--- src/rtl/vec_register_file_v2.sv ---
// Vector register file: masked lane writes, two combinational read ports with
// write bypass, a pending-producer scoreboard and a sequenced bulk clear.
//
// state | meaning
// IDLE  | normal operation: writes, reserves and bypass are active
// CLEAR | zeroing one register per cycle; requests are dropped
module vec_register_file_v2 #(
  parameter int registerSize     = 8,
  parameter int registerQuantity = 8,
  parameter int selectionBits    = 3,
  parameter int vectorSize       = 4
) (
  input  logic                                    clk,
  input  logic                                    reset,
  input  logic                                    regWrEn,
  input  logic [selectionBits-1:0]                regToWrite,
  input  logic [vectorSize-1:0]                   regWrMask,
  input  logic [vectorSize-1:0][registerSize-1:0] regWriteData,
  input  logic [selectionBits-1:0]                rSel1,
  input  logic [selectionBits-1:0]                rSel2,
  output logic [vectorSize-1:0][registerSize-1:0] reg1Out,
  output logic [vectorSize-1:0][registerSize-1:0] reg2Out,
  input  logic                                    reserveEn,
  input  logic [selectionBits-1:0]                reserveSel,
  output logic                                    busy1,
  output logic                                    busy2,
  input  logic                                    clrReq,
  output logic                                    clrBusy,
  output logic                                    regWrReady,
  output logic                                    clrDone
);

  typedef enum logic [0:0] {IDLE = 1'b0, CLEAR = 1'b1} state_t;

  typedef logic [vectorSize-1:0][registerSize-1:0] vec_t;

  state_t                      state;
  state_t                      state_next;
  logic [selectionBits-1:0]    counter;
  logic [registerQuantity-1:0] pending;
  logic [registerQuantity-1:0] pending_next;
  logic                        done_q;
  vec_t                        regs [registerQuantity];

  logic in_idle;
  logic wr_accept;
  logic rsv_accept;
  logic clr_start;
  logic cnt_last;

  assign in_idle    = (state == IDLE);
  assign wr_accept  = regWrEn && in_idle;
  assign rsv_accept = reserveEn && in_idle;
  assign clr_start  = clrReq && in_idle;
  assign cnt_last   = (counter == selectionBits'(registerQuantity - 1));

  always_comb begin
    state_next = state;
    case (state)
      IDLE:    if (clrReq) state_next = CLEAR;
      CLEAR:   if (cnt_last) state_next = IDLE;
      default: state_next = IDLE;
    endcase
  end

  // Reserve is applied after the write-clear so a same-cycle reserve wins;
  // starting a clear wipes the whole scoreboard.
  always_comb begin
    pending_next = pending;
    if (wr_accept) pending_next[regToWrite] = 1'b0;
    if (rsv_accept) pending_next[reserveSel] = 1'b1;
    if (clr_start) pending_next = '0;
  end

  always_ff @(posedge clk) begin
    if (reset) begin
      state   <= IDLE;
      counter <= '0;
      pending <= '0;
      done_q  <= 1'b0;
      for (int i = 0; i < registerQuantity; i++) regs[i] <= '0;
    end else begin
      state   <= state_next;
      pending <= pending_next;
      done_q  <= (state == CLEAR) && cnt_last;
      if (state == CLEAR) begin
        regs[counter] <= '0;
        counter       <= counter + selectionBits'(1);
      end else begin
        if (wr_accept) begin
          for (int j = 0; j < vectorSize; j++)
            if (regWrMask[j]) regs[regToWrite][j] <= regWriteData[j];
        end
        if (clr_start) counter <= '0;
      end
    end
  end

  // Bypass only in IDLE so that reads during a clear show stored contents.
  always_comb begin
    reg1Out = regs[rSel1];
    if (wr_accept && (rSel1 == regToWrite)) begin
      for (int j = 0; j < vectorSize; j++)
        if (regWrMask[j]) reg1Out[j] = regWriteData[j];
    end
  end

  always_comb begin
    reg2Out = regs[rSel2];
    if (wr_accept && (rSel2 == regToWrite)) begin
      for (int j = 0; j < vectorSize; j++)
        if (regWrMask[j]) reg2Out[j] = regWriteData[j];
    end
  end

  assign busy1      = pending[rSel1];
  assign busy2      = pending[rSel2];
  assign clrBusy    = (state == CLEAR);
  assign regWrReady = (state != CLEAR);
  assign clrDone    = done_q;

endmodule

--- config.mk ---
export PLATFORM = asap7
export DESIGN_NAME = vec_register_file_v2
export DESIGN_NICKNAME = d
export VERILOG_FILES = /design/src/rtl/vec_register_file_v2.sv
export SDC_FILE = /design/constraint.sdc
export NUM_CORES = 1
export LEC_CHECK = 0
export BUFFER_PORTS_ARGS = -buffer_cell BUFx2_ASAP7_75t_R
export CORE_ASPECT_RATIO = 0.9
export CORE_MARGIN = 1
export CORE_UTILIZATION = 52
export CORNER = BC
export DETAILED_ROUTE_END_ITERATION = 10
export PLACE_DENSITY = 0.68
export SETUP_SLACK_MARGIN = 5.0
export SLEW_MARGIN = 20
export SYNTH_ARGS = -nofsm -noshare
export SYNTH_HDL_FRONTEND = slang
export SYNTH_SLANG_ARGS = --single-unit
export TNS_END_PERCENT = 100
--- constraint.sdc ---
# times in ps, capacitances in fF
create_clock -name clk -period 260 [get_ports clk]
set_input_delay 26 -clock clk [delete_from_list [all_inputs] [get_ports clk]]
set_output_delay 26 -clock clk [all_outputs]
set_load 5 [all_outputs]
--- asap7_excerpts/config.mk ---
# Some lines of asap7/config.mk
# A value set with ?= is a default, which the design's own settings replace.
export DONT_USE_CELLS          = *x1p*_ASAP7* *xp*_ASAP7*
export DONT_USE_CELLS          += SDF* ICG*
export PLACE_DENSITY ?= 0.60
export MIN_ROUTING_LAYER       ?= M2
export MIN_CLK_ROUTING_LAYER   ?= M4
export MAX_ROUTING_LAYER       ?= M7
--- asap7_excerpts/tech.lef ---
# Some lines of asap7/lef/asap7_tech_1x_201209.lef
LAYER M1
  TYPE ROUTING ;
  DIRECTION VERTICAL ;
  PITCH 0.036 ;
  WIDTH 0.018 ;
END M1
LAYER M2
  TYPE ROUTING ;
  DIRECTION HORIZONTAL ;
  WIDTH 0.018 ;
  PITCH 0.045 0.036 ;
END M2
LAYER M3
  TYPE ROUTING ;
  DIRECTION VERTICAL ;
  PITCH 0.036 ;
  WIDTH 0.018 ;
END M3
LAYER M4
  TYPE ROUTING ;
  DIRECTION HORIZONTAL ;
  PITCH 0.048 ;
  WIDTH 0.024 ;
END M4
LAYER M5
  TYPE ROUTING ;
  DIRECTION VERTICAL ;
  PITCH 0.048 ;
  WIDTH 0.024 ;
END M5
LAYER M6
  TYPE ROUTING ;
  DIRECTION HORIZONTAL ;
  PITCH 0.064 ;
  WIDTH 0.032 ;
END M6
LAYER M7
  TYPE ROUTING ;
  DIRECTION VERTICAL ;
  PITCH 0.064 ;
  WIDTH 0.032 ;
  TYPE ROUTING ;
  DIRECTION VERTICAL ;
END M7
# Some lines of asap7/lef/asap7sc7p5t_28_R_1x_220121a.lef
SITE asap7sc7p5t
  CLASS CORE ;
  SIZE 0.054 BY 0.270 ;
END asap7sc7p5t
--- asap7_excerpts/setRC.tcl ---
# Some lines of asap7/setRC.tcl
# kohm/um and fF/um, for estimates until the routed wires are extracted.
set_layer_rc -layer M2 -resistance 4.62311E-02 -capacitance 1.84542E-01
set_layer_rc -layer M3 -resistance 3.63251E-02 -capacitance 1.53955E-01
set_layer_rc -layer M4 -resistance 2.03083E-02 -capacitance 1.89434E-01
set_layer_rc -layer M5 -resistance 1.93005E-02 -capacitance 1.71593E-01
set_layer_rc -layer M6 -resistance 1.18619E-02 -capacitance 1.76146E-01
set_layer_rc -layer M7 -resistance 1.25311E-02 -capacitance 1.47030E-01
set_wire_rc -signal -resistance 3.23151E-02 -capacitance 1.73323E-01
set_wire_rc -clock -resistance 5.13971E-02 -capacitance 1.44549E-01
--- asap7_excerpts/cells.lib ---
/* Excerpt of the cell library that the flow read, with its values unchanged. It holds, for a
   selection of cell families, the type with the most total area after synthesis. It also covers
   part of the worst setup path after synthesis. Some of that path's arcs have their delay table, in
   full. All files have the units and conditions of the first. Other cells, attributes and tables
   are omitted. */
/* asap7/lib/NLDM/asap7sc7p5t_AO_RVT_FF_nldm_211120.lib.gz */
library (asap7sc7p5t_AO_RVT_FF_nldm_211120) {
  delay_model : table_lookup;
  capacitive_load_unit (1,ff);
  leakage_power_unit : "1pW";
  time_unit : "1ps";
  voltage_unit : "1V";
  nom_temperature : 0;
  nom_voltage : 0.77;
  operating_conditions (PVT_0P77V_0C) {
    process : 1;
    temperature : 0;
    voltage : 0.77;
  }
  cell (AO21x1_ASAP7_75t_R) {
    area : 0.08748;
    leakage_power () {
      value : 82.0151;
    }
    pin (Y) {
      direction : output;
      function : "(A1 * A2) + (B)";
    }
    pin (A1) {
      direction : input;
      capacitance : 0.620008;
    }
    pin (A2) {
      direction : input;
      capacitance : 0.634173;
    }
    pin (B) {
      direction : input;
      capacitance : 0.634463;
    }
  }
}
/* asap7/lib/NLDM/asap7sc7p5t_INVBUF_RVT_FF_nldm_220122.lib.gz */
library (asap7sc7p5t_INVBUF_RVT_FF_nldm_211120) {
  lu_table_template (delay_template_7x7_x1) {
    variable_1 : input_net_transition;
    variable_2 : total_output_net_capacitance;
  }
  cell (BUFx3_ASAP7_75t_R) {
    area : 0.08748;
    pin (Y) {
      direction : output;
      function : "A";
      timing () {
        related_pin : "A";
        timing_sense : positive_unate;
        timing_type : combinational;
        cell_rise (delay_template_7x7_x1) {
          index_1 ("5, 10, 20, 40, 80, 160, 320");
          index_2 ("1.44, 2.88, 5.76, 11.52, 23.04, 46.08, 92.16");
          values ( \
            "11.5991, 13.2707, 16.1685, 21.4832, 31.7658, 52.1587, 92.8633", \
            "13.1278, 14.7776, 17.6644, 22.9715, 33.2555, 53.6453, 94.3518", \
            "15.8255, 17.495, 20.3944, 25.6585, 35.9459, 56.3511, 97.0527", \
            "19.397, 21.1285, 24.0605, 29.4169, 39.6587, 60.0748, 100.767", \
            "24.01, 25.8579, 28.8689, 34.2457, 44.549, 64.9698, 105.804", \
            "29.7434, 31.8028, 35.0564, 40.4207, 50.6544, 71.1613, 111.883", \
            "36.184, 38.5544, 42.1955, 48.0169, 58.3653, 78.6883, 119.356" \
          );
        }
      }
    }
    pin (A) {
      direction : input;
      capacitance : 0.693513;
    }
  }
}
/* asap7/lib/NLDM/asap7sc7p5t_OA_RVT_FF_nldm_211120.lib.gz */
library (asap7sc7p5t_OA_RVT_FF_nldm_211120) {
  cell (OA211x2_ASAP7_75t_R) {
    area : 0.11664;
    leakage_power () {
      value : 109.87;
    }
    pin (Y) {
      direction : output;
      function : "(A1 * B * C) + (A2 * B * C)";
    }
    pin (A1) {
      direction : input;
      capacitance : 0.541166;
    }
    pin (A2) {
      direction : input;
      capacitance : 0.570419;
    }
    pin (B) {
      direction : input;
      capacitance : 0.437017;
    }
    pin (C) {
      direction : input;
      capacitance : 0.447261;
    }
  }
}
/* asap7/lib/NLDM/asap7sc7p5t_SIMPLE_RVT_FF_nldm_211120.lib.gz */
library (asap7sc7p5t_SIMPLE_RVT_FF_nldm_250407) {
  lu_table_template (delay_template_7x7) {
    variable_1 : input_net_transition;
    variable_2 : total_output_net_capacitance;
  }
  cell (AND4x1_ASAP7_75t_R) {
    area : 0.10206;
    pin (Y) {
      direction : output;
      function : "(A * B * C * D)";
      timing () {
        related_pin : "C";
        timing_sense : positive_unate;
        timing_type : combinational;
        cell_rise (delay_template_7x7) {
          index_1 ("5, 10, 20, 40, 80, 160, 320");
          index_2 ("0.72, 1.44, 2.88, 5.76, 11.52, 23.04, 46.08");
          values ( \
            "21.228, 24.1138, 28.9572, 37.3467, 52.886, 83.1932, 143.601", \
            "21.9798, 24.868, 29.7015, 38.0986, 53.6316, 83.9564, 144.355", \
            "23.4164, 26.2972, 31.1271, 39.5331, 55.0666, 85.3881, 145.799", \
            "25.615, 28.5882, 33.5261, 42.048, 57.6613, 87.979, 148.364", \
            "29.1102, 32.1489, 37.1619, 45.7675, 61.5482, 92.0354, 152.426", \
            "34.3787, 37.5717, 42.7477, 51.4943, 67.2519, 97.8454, 158.496", \
            "41.9928, 45.6135, 51.1884, 60.309, 76.4172, 107.058, 167.746" \
          );
        }
      }
    }
    pin (A) {
      direction : input;
      capacitance : 0.65759;
    }
    pin (B) {
      direction : input;
      capacitance : 0.613859;
    }
    pin (C) {
      direction : input;
      capacitance : 0.612111;
    }
    pin (D) {
      direction : input;
      capacitance : 0.630056;
    }
  }
  cell (NAND2x1_ASAP7_75t_R) {
    area : 0.08748;
    cell_leakage_power : 73.0228;
    leakage_power () {
      value : 73.0228;
    }
    pin (Y) {
      direction : output;
      function : "(!A) + (!B)";
    }
    pin (A) {
      direction : input;
      capacitance : 1.07898;
    }
    pin (B) {
      direction : input;
      capacitance : 1.08055;
    }
  }
}
/* asap7/lib/NLDM/asap7sc7p5t_SEQ_RVT_FF_nldm_220123.lib */
library (asap7sc7p5t_SEQ_RVT_FF_nldm_220123) {
  cell (DFFHQNx1_ASAP7_75t_R) {
    area : 0.2916;
    leakage_power () {
      value : 150.698;
    }
    pin (QN) {
      direction : output;
      function : "IQN";
    }
    pin (CLK) {
      direction : input;
      capacitance : 0.52201;
    }
    pin (D) {
      direction : input;
      capacitance : 0.62135;
    }
    ff (IQN,IQNN) {
      clocked_on : "CLK";
      next_state : "!D";
    }
  }
}
# Yosys cells after proc, flatten, opt, wreduce, memory -nomap -nowiden
# Memories as Yosys holds them, arrays and structs flattened.
# Cells that the tools add are included.
# totals
out_inout_bits	69
word_cells	87
in_bits	53
mem_bits_rw	256
memories	1
regBits	13
# mem_list
memory	depth	word_bits	rd	rd_clocked_by_memory_dff	write_ports	line_no	text
regs	8	32	2	0	8	43	vec_t regs [registerQuantity];
# classes
addsub	1
mux	56
order_cmp	6
reduce_logical	12
eq_ne	3
n_bitwise	4
# ops
operator	count
$mux 32	4
$mux 8	10
$reduce_or 32->1	2
$mux 1	32
$lt 3x4->1 const B	4
$mux 3	4
$and 8x8->8	1
$logic_and 1x1->1	8
$not 8->8	1
$or 8x8->8	1
$bmux 1 s3	2
$demux 1 s3	2
$eq 3x3->1	2
$ge 3x1->1 const B	2
$mux 4	1
$add 3x1->3 const B	1
$eq 3x3->1 const B	1
$pmux 1 s2	1
$reduce_bool 2->1	1
$reduce_or 2->1	1
$not 1->1	1

# Longest topological paths before layout
# logic_depth
word_depth	9
depth_mapped	8
mapped_depth_nobuf	5

# Least setup slack after synthesis
# OpenSTA, ideal clock, no wires.
# synth_timing
kind	register to output
from	reg state, in the netlist clrBusy
to	out reg2Out[0] (netlist name)
stages_incl_launch_ff	9
required_ps	234.0
path_buffers	3
setup_slack_ps	21.5
t_arrival_ps	212.5
path_cell_list	DFFHQNx1 > BUFx3 > AND2x2 > BUFx4f > AND4x1 > BUFx2 > NAND2x1 > AND3x1 > AO21x1
# synth_rtl
item	line_no	text
start: declaration	37	state_t state;
start signal: assignment	83	state <= state_next;
end: declaration	22	output logic [vectorSize-1:0][registerSize-1:0] reg2Out,

# The excerpt's cells in the synthesized netlist
# synth_cell_usage
cell_type	count	area_um2
DFFHQNx1	269	78.440
OA211x2	263	30.676
NAND2x1	307	26.856
AO21x1	271	23.707
AND4x1	130	13.268
BUFx3	7	0.612
types not in the excerpt (24)	1168	99.129
total	2415	272.690

# Cell delays on the worst setup path before layout
# OpenSTA, ideal clock, no wires.
# synth_launch
kind	register to output
launch_clock_arrival_ps	0.0
# synth_arcs
cell_type	arc	edge_in_out	input_slew_ps	load_fF	arc_delay_ps
DFFHQNx1	CLK->QN	rise->rise	0.0	5.69	49.9
BUFx3	A->Y	rise->rise	41.6	4.81	23.3
AND2x2	A->Y	rise->rise	13.7	1.70	16.7
BUFx4f	A->Y	rise->rise	9.3	7.88	17.5
AND4x1	C->Y	rise->rise	14.9	0.58	22.1
BUFx2	A->Y	rise->rise	9.6	6.62	21.8
NAND2x1	B->Y	rise->fall	22.5	5.23	19.5
AND3x1	A->Y	fall->fall	28.4	0.63	15.4
AO21x1	B->Y	fall->fall	6.3	5.00	26.3
# synth_path_end
t_arrival_ps	212.5
required_ps	234.0
setup_slack_ps	21.5

==> qor.csv <==
stage,metric,value,unit
placement,RePlAce Congestion,0.6261,
synthesis,Synth Net Count,2468,
clock_network,CTS Sinks,269,
clock_network,root buf cell,BUFx8,
synthesis,Seq cells post-synth,269,
sta,"Hold Vio Cnt, Final",0,
placement,DP Cell Count,2526,
status,violated checks,negative setup slack,
die,Die X,26.14,um
die,Rows,80,
synthesis,"Avg Cell Area, Syn",0.1129,um^2
final_layout,antenna diode count,0,
die,CORE AREA,520.2,um^2
final_layout,final instance area,289.4,um^2
power,P_sw,0.001175,W
final_layout,Final nets,2498,
clock_network,Worst-path clk slew,14,ps
clock_network,H-tree depth,1,
route,post-route ant nets,0,
placement,DP HPWL,5238,um
sta,Worst slew margin,11.71,%
route,Vias/cell,8.935,
grt,total grt overflow,0,
die,die span in y,23.72,um
sta,Max Clk Rate,3.707,GHz
clock_network,Clock Latency Late Sink,67,ps
sta,Clock Skews,6.276,ps
sta,RSZ-0062 raised after global routing,yes,
synthesis,Mapped Area,272.7,um^2
sta,Setup WS post-layout,-9.770,ps
setup_path,Crit path required time,234,ps
placement,DP Worst Slack,6.766,ps
setup_path,Setup CP Type,reg -> out,
power,worst vdd ir,5.800,mV
sta,Least-Margin Pin Slew,282.5,ps
power,share of total power in the clock network,31.6,%
placement,Post-DP Area,277.0,um^2
clock_network,Num CTS Buffers,17,
status,outcome,"complete, but fails checks",
final_layout,area delta synth->final,6.127,%
synthesis,yosys warns,1,
route,Detailed Route WL,7904,um
die,initial cell density of the core,52.42,%
route,DR DRC count,0,
final_layout,Final Non-Filler Cells,2613,
final_layout,utilization after layout,55.63,%
die,Die Footprint,620.1,um^2
power,switching part of the total,30.69,%
die,num ports,122,
setup_path,"Max FO, Critical Path",8,
setup_path,Worst setup EP type,output port,
synthesis,ys flop type,DFFHQNx1,
synthesis,most frequent cells after synthesis,"NAND2x1 (307), AO21x1 (271), DFFHQNx1 (269)",
sta,period utilization,103.8,%
sta,final setup TNS,-424.4,ps
final_layout,share of layout cells above drive strength 1,28.50,%
synthesis,Yosys top cell by area,DFFHQNx1,
grt,vias in the first global route,20110,
placement,# port buffers,121,
setup_path,arrival time worst endpoint,244,ps
power,Internal Pwr Total,0.002653,W
sta,endpoints failing setup,64,
synthesis,Cells after Synth,2415,
power,Leak Pwr,196.1,nW
route,post-DR wirelength/cell,3.025,um
sta,post-route minimum period,269.8,ps
clock_network,CTS tree,built,
power,power per cell area,13230,mW/mm^2
power,sequential share of power,42.9,%
synthesis,top post-synthesis cells by area,"DFFHQNx1 (29%), OA211x2 (11%), NAND2x1 (9.8%)",
min_path,worst min path class,in -> reg,
route,Via Count,23350,
grt,GRT Total Usage,14.78,%
setup_path,Critical Path Source Type,register,
synthesis,sequential share of the synthesized area,28.77,%
sta,final max-slew violation count,0,
synthesis,Yosys top cell area share,28.77,%
grt,first-pass GRT wire length,11560,um
clock_network,Max Buffers Root-to-Sink,3,
synthesis,most frequent cell after synthesis,NAND2x1,
synthesis,post-synthesis cell type count,30,
job,Max-cap violations,0,
power,combinational power share,25.5,%
route,drt first-iter violations,583,
route,router iterations before antenna repair,4,
synthesis,asr flop ratio synth,0,%
grt,largest net degree at the start of global routing,92,
[cells in the final DEF, fill, tap and decap left out, types with 72 or more instances in the layout]
| cell type | instances |
|---|---|
| NAND2x1 | 299 |
| OR3x1 | 136 |
| AND4x1 | 128 |
| DFFHQNx1 | 269 |
| NOR2x1 | 206 |
| AOI21x1 | 83 |
| INVx1 | 212 |
| AND3x1 | 72 |
| AND5x1 | 73 |
| OA211x2 | 263 |
| AO21x1 | 271 |
| BUFx3 | 124 |
| BUFx2 | 111 |
[critical path, stage by stage, from the launching register on]
cell,delay (ps)
DFFHQNx1,41
AND2x4,19
AND4x2,29
BUFx6f,16
NAND2x2,13
AND3x1,15
AO21x1,20
BUFx3,19
[per-layer routing]
metal	wire, um	share of wire, %	up-vias	global-route usage (%)
M7	0	0	-	0
M6	0	0	0	0
M5	190	2.4	2	2.123
M4	1205	15	176	4.293
M3	3707	47	2102	29.43
M2	2799	35	12500	36.13
M1	-	-	8569	-
[power groups by stage]
stage | logic (W) | registers [W] | clock network [W]
after CTS | 0.000960 | 0.00165 | 0.00121
final | 0.000976 | 0.00164 | 0.00121
after floorplan | 0.000758 | 0.00169 | 0
after detailed placement | 0.000919 | 0.00169 | 0
after global routing | 0.00100 | 0.00164 | 0.00125
after global placement | 0.000914 | 0.00169 | 0
[final timing paths]
kind                    startpoint     endpoint  slack, ps  cells after the start
setup / recovery           clrBusy   reg2Out[0]        -10                      7
hold / removal    regWriteData[23]  regs[5][23]          2                      4
setup reg to reg        counter[0]  regs[5][20]         19                      6
hold reg to reg         regs[0][3]   regs[0][3]         45                      2
[repair_timing]
| action | CTS | global route |
|---|---|---|
| gates resized for setup | 78 | 1 |
| hold buffers | 51 | 0 |
| pin swaps | 12 | 7 |
| endpoints found under the hold margin | 241 | 0 |
| setup buffers | 5 | 3 |
| endpoints found under the setup margin | 64 | 64 |
| cloned | 1 | 0 |
[cell type report]
| type | instances | area [um^2] |
|---|---|---|
| Timing Repair Buffer | 269 | 24.54 |
| Clock inverter | 1 | 0.07290 |
| Clock buffer | 26 | 6.036 |
| Multi-Input combinational cell | 1675 | 166.3 |
| Sequential cell | 269 | 78.44 |
| Fill cell | 2757 | 230.8 |
| Tap cell | 160 | 4.666 |
| Inverter | 213 | 9.331 |
[state kept, by name (all words and copies together), names as in the netlist]
register / flops
pending: 8
clrBusy: 1
regs: 256
counter: 3
clrDone: 1
[stage by stage]
| stage | hold slack (ps) | total power [W] |
|---|---|---|
| after global placement | 42.65 | 0.002608 |
| after detailed placement | 42.84 | 0.002613 |
| after CTS | 0.1252 | 0.003811 |
| final | 2.314 | 0.003829 |
| after floorplan | 33.12 | 0.002447 |
| after global routing | 1.786 | 0.003898 |
[logic make-up after synthesis]
logic type,after synthesis,share of synthesized area (%)
and+or+nand+nor,969,32.72
AOI/OAI and AO/OA,698,27.56
buffers and inverters,472,10.54
DFF,269,28.77
xor gates and xnor gates,7,0.4117
No activity file was read; power rests on OpenSTA's default activity.
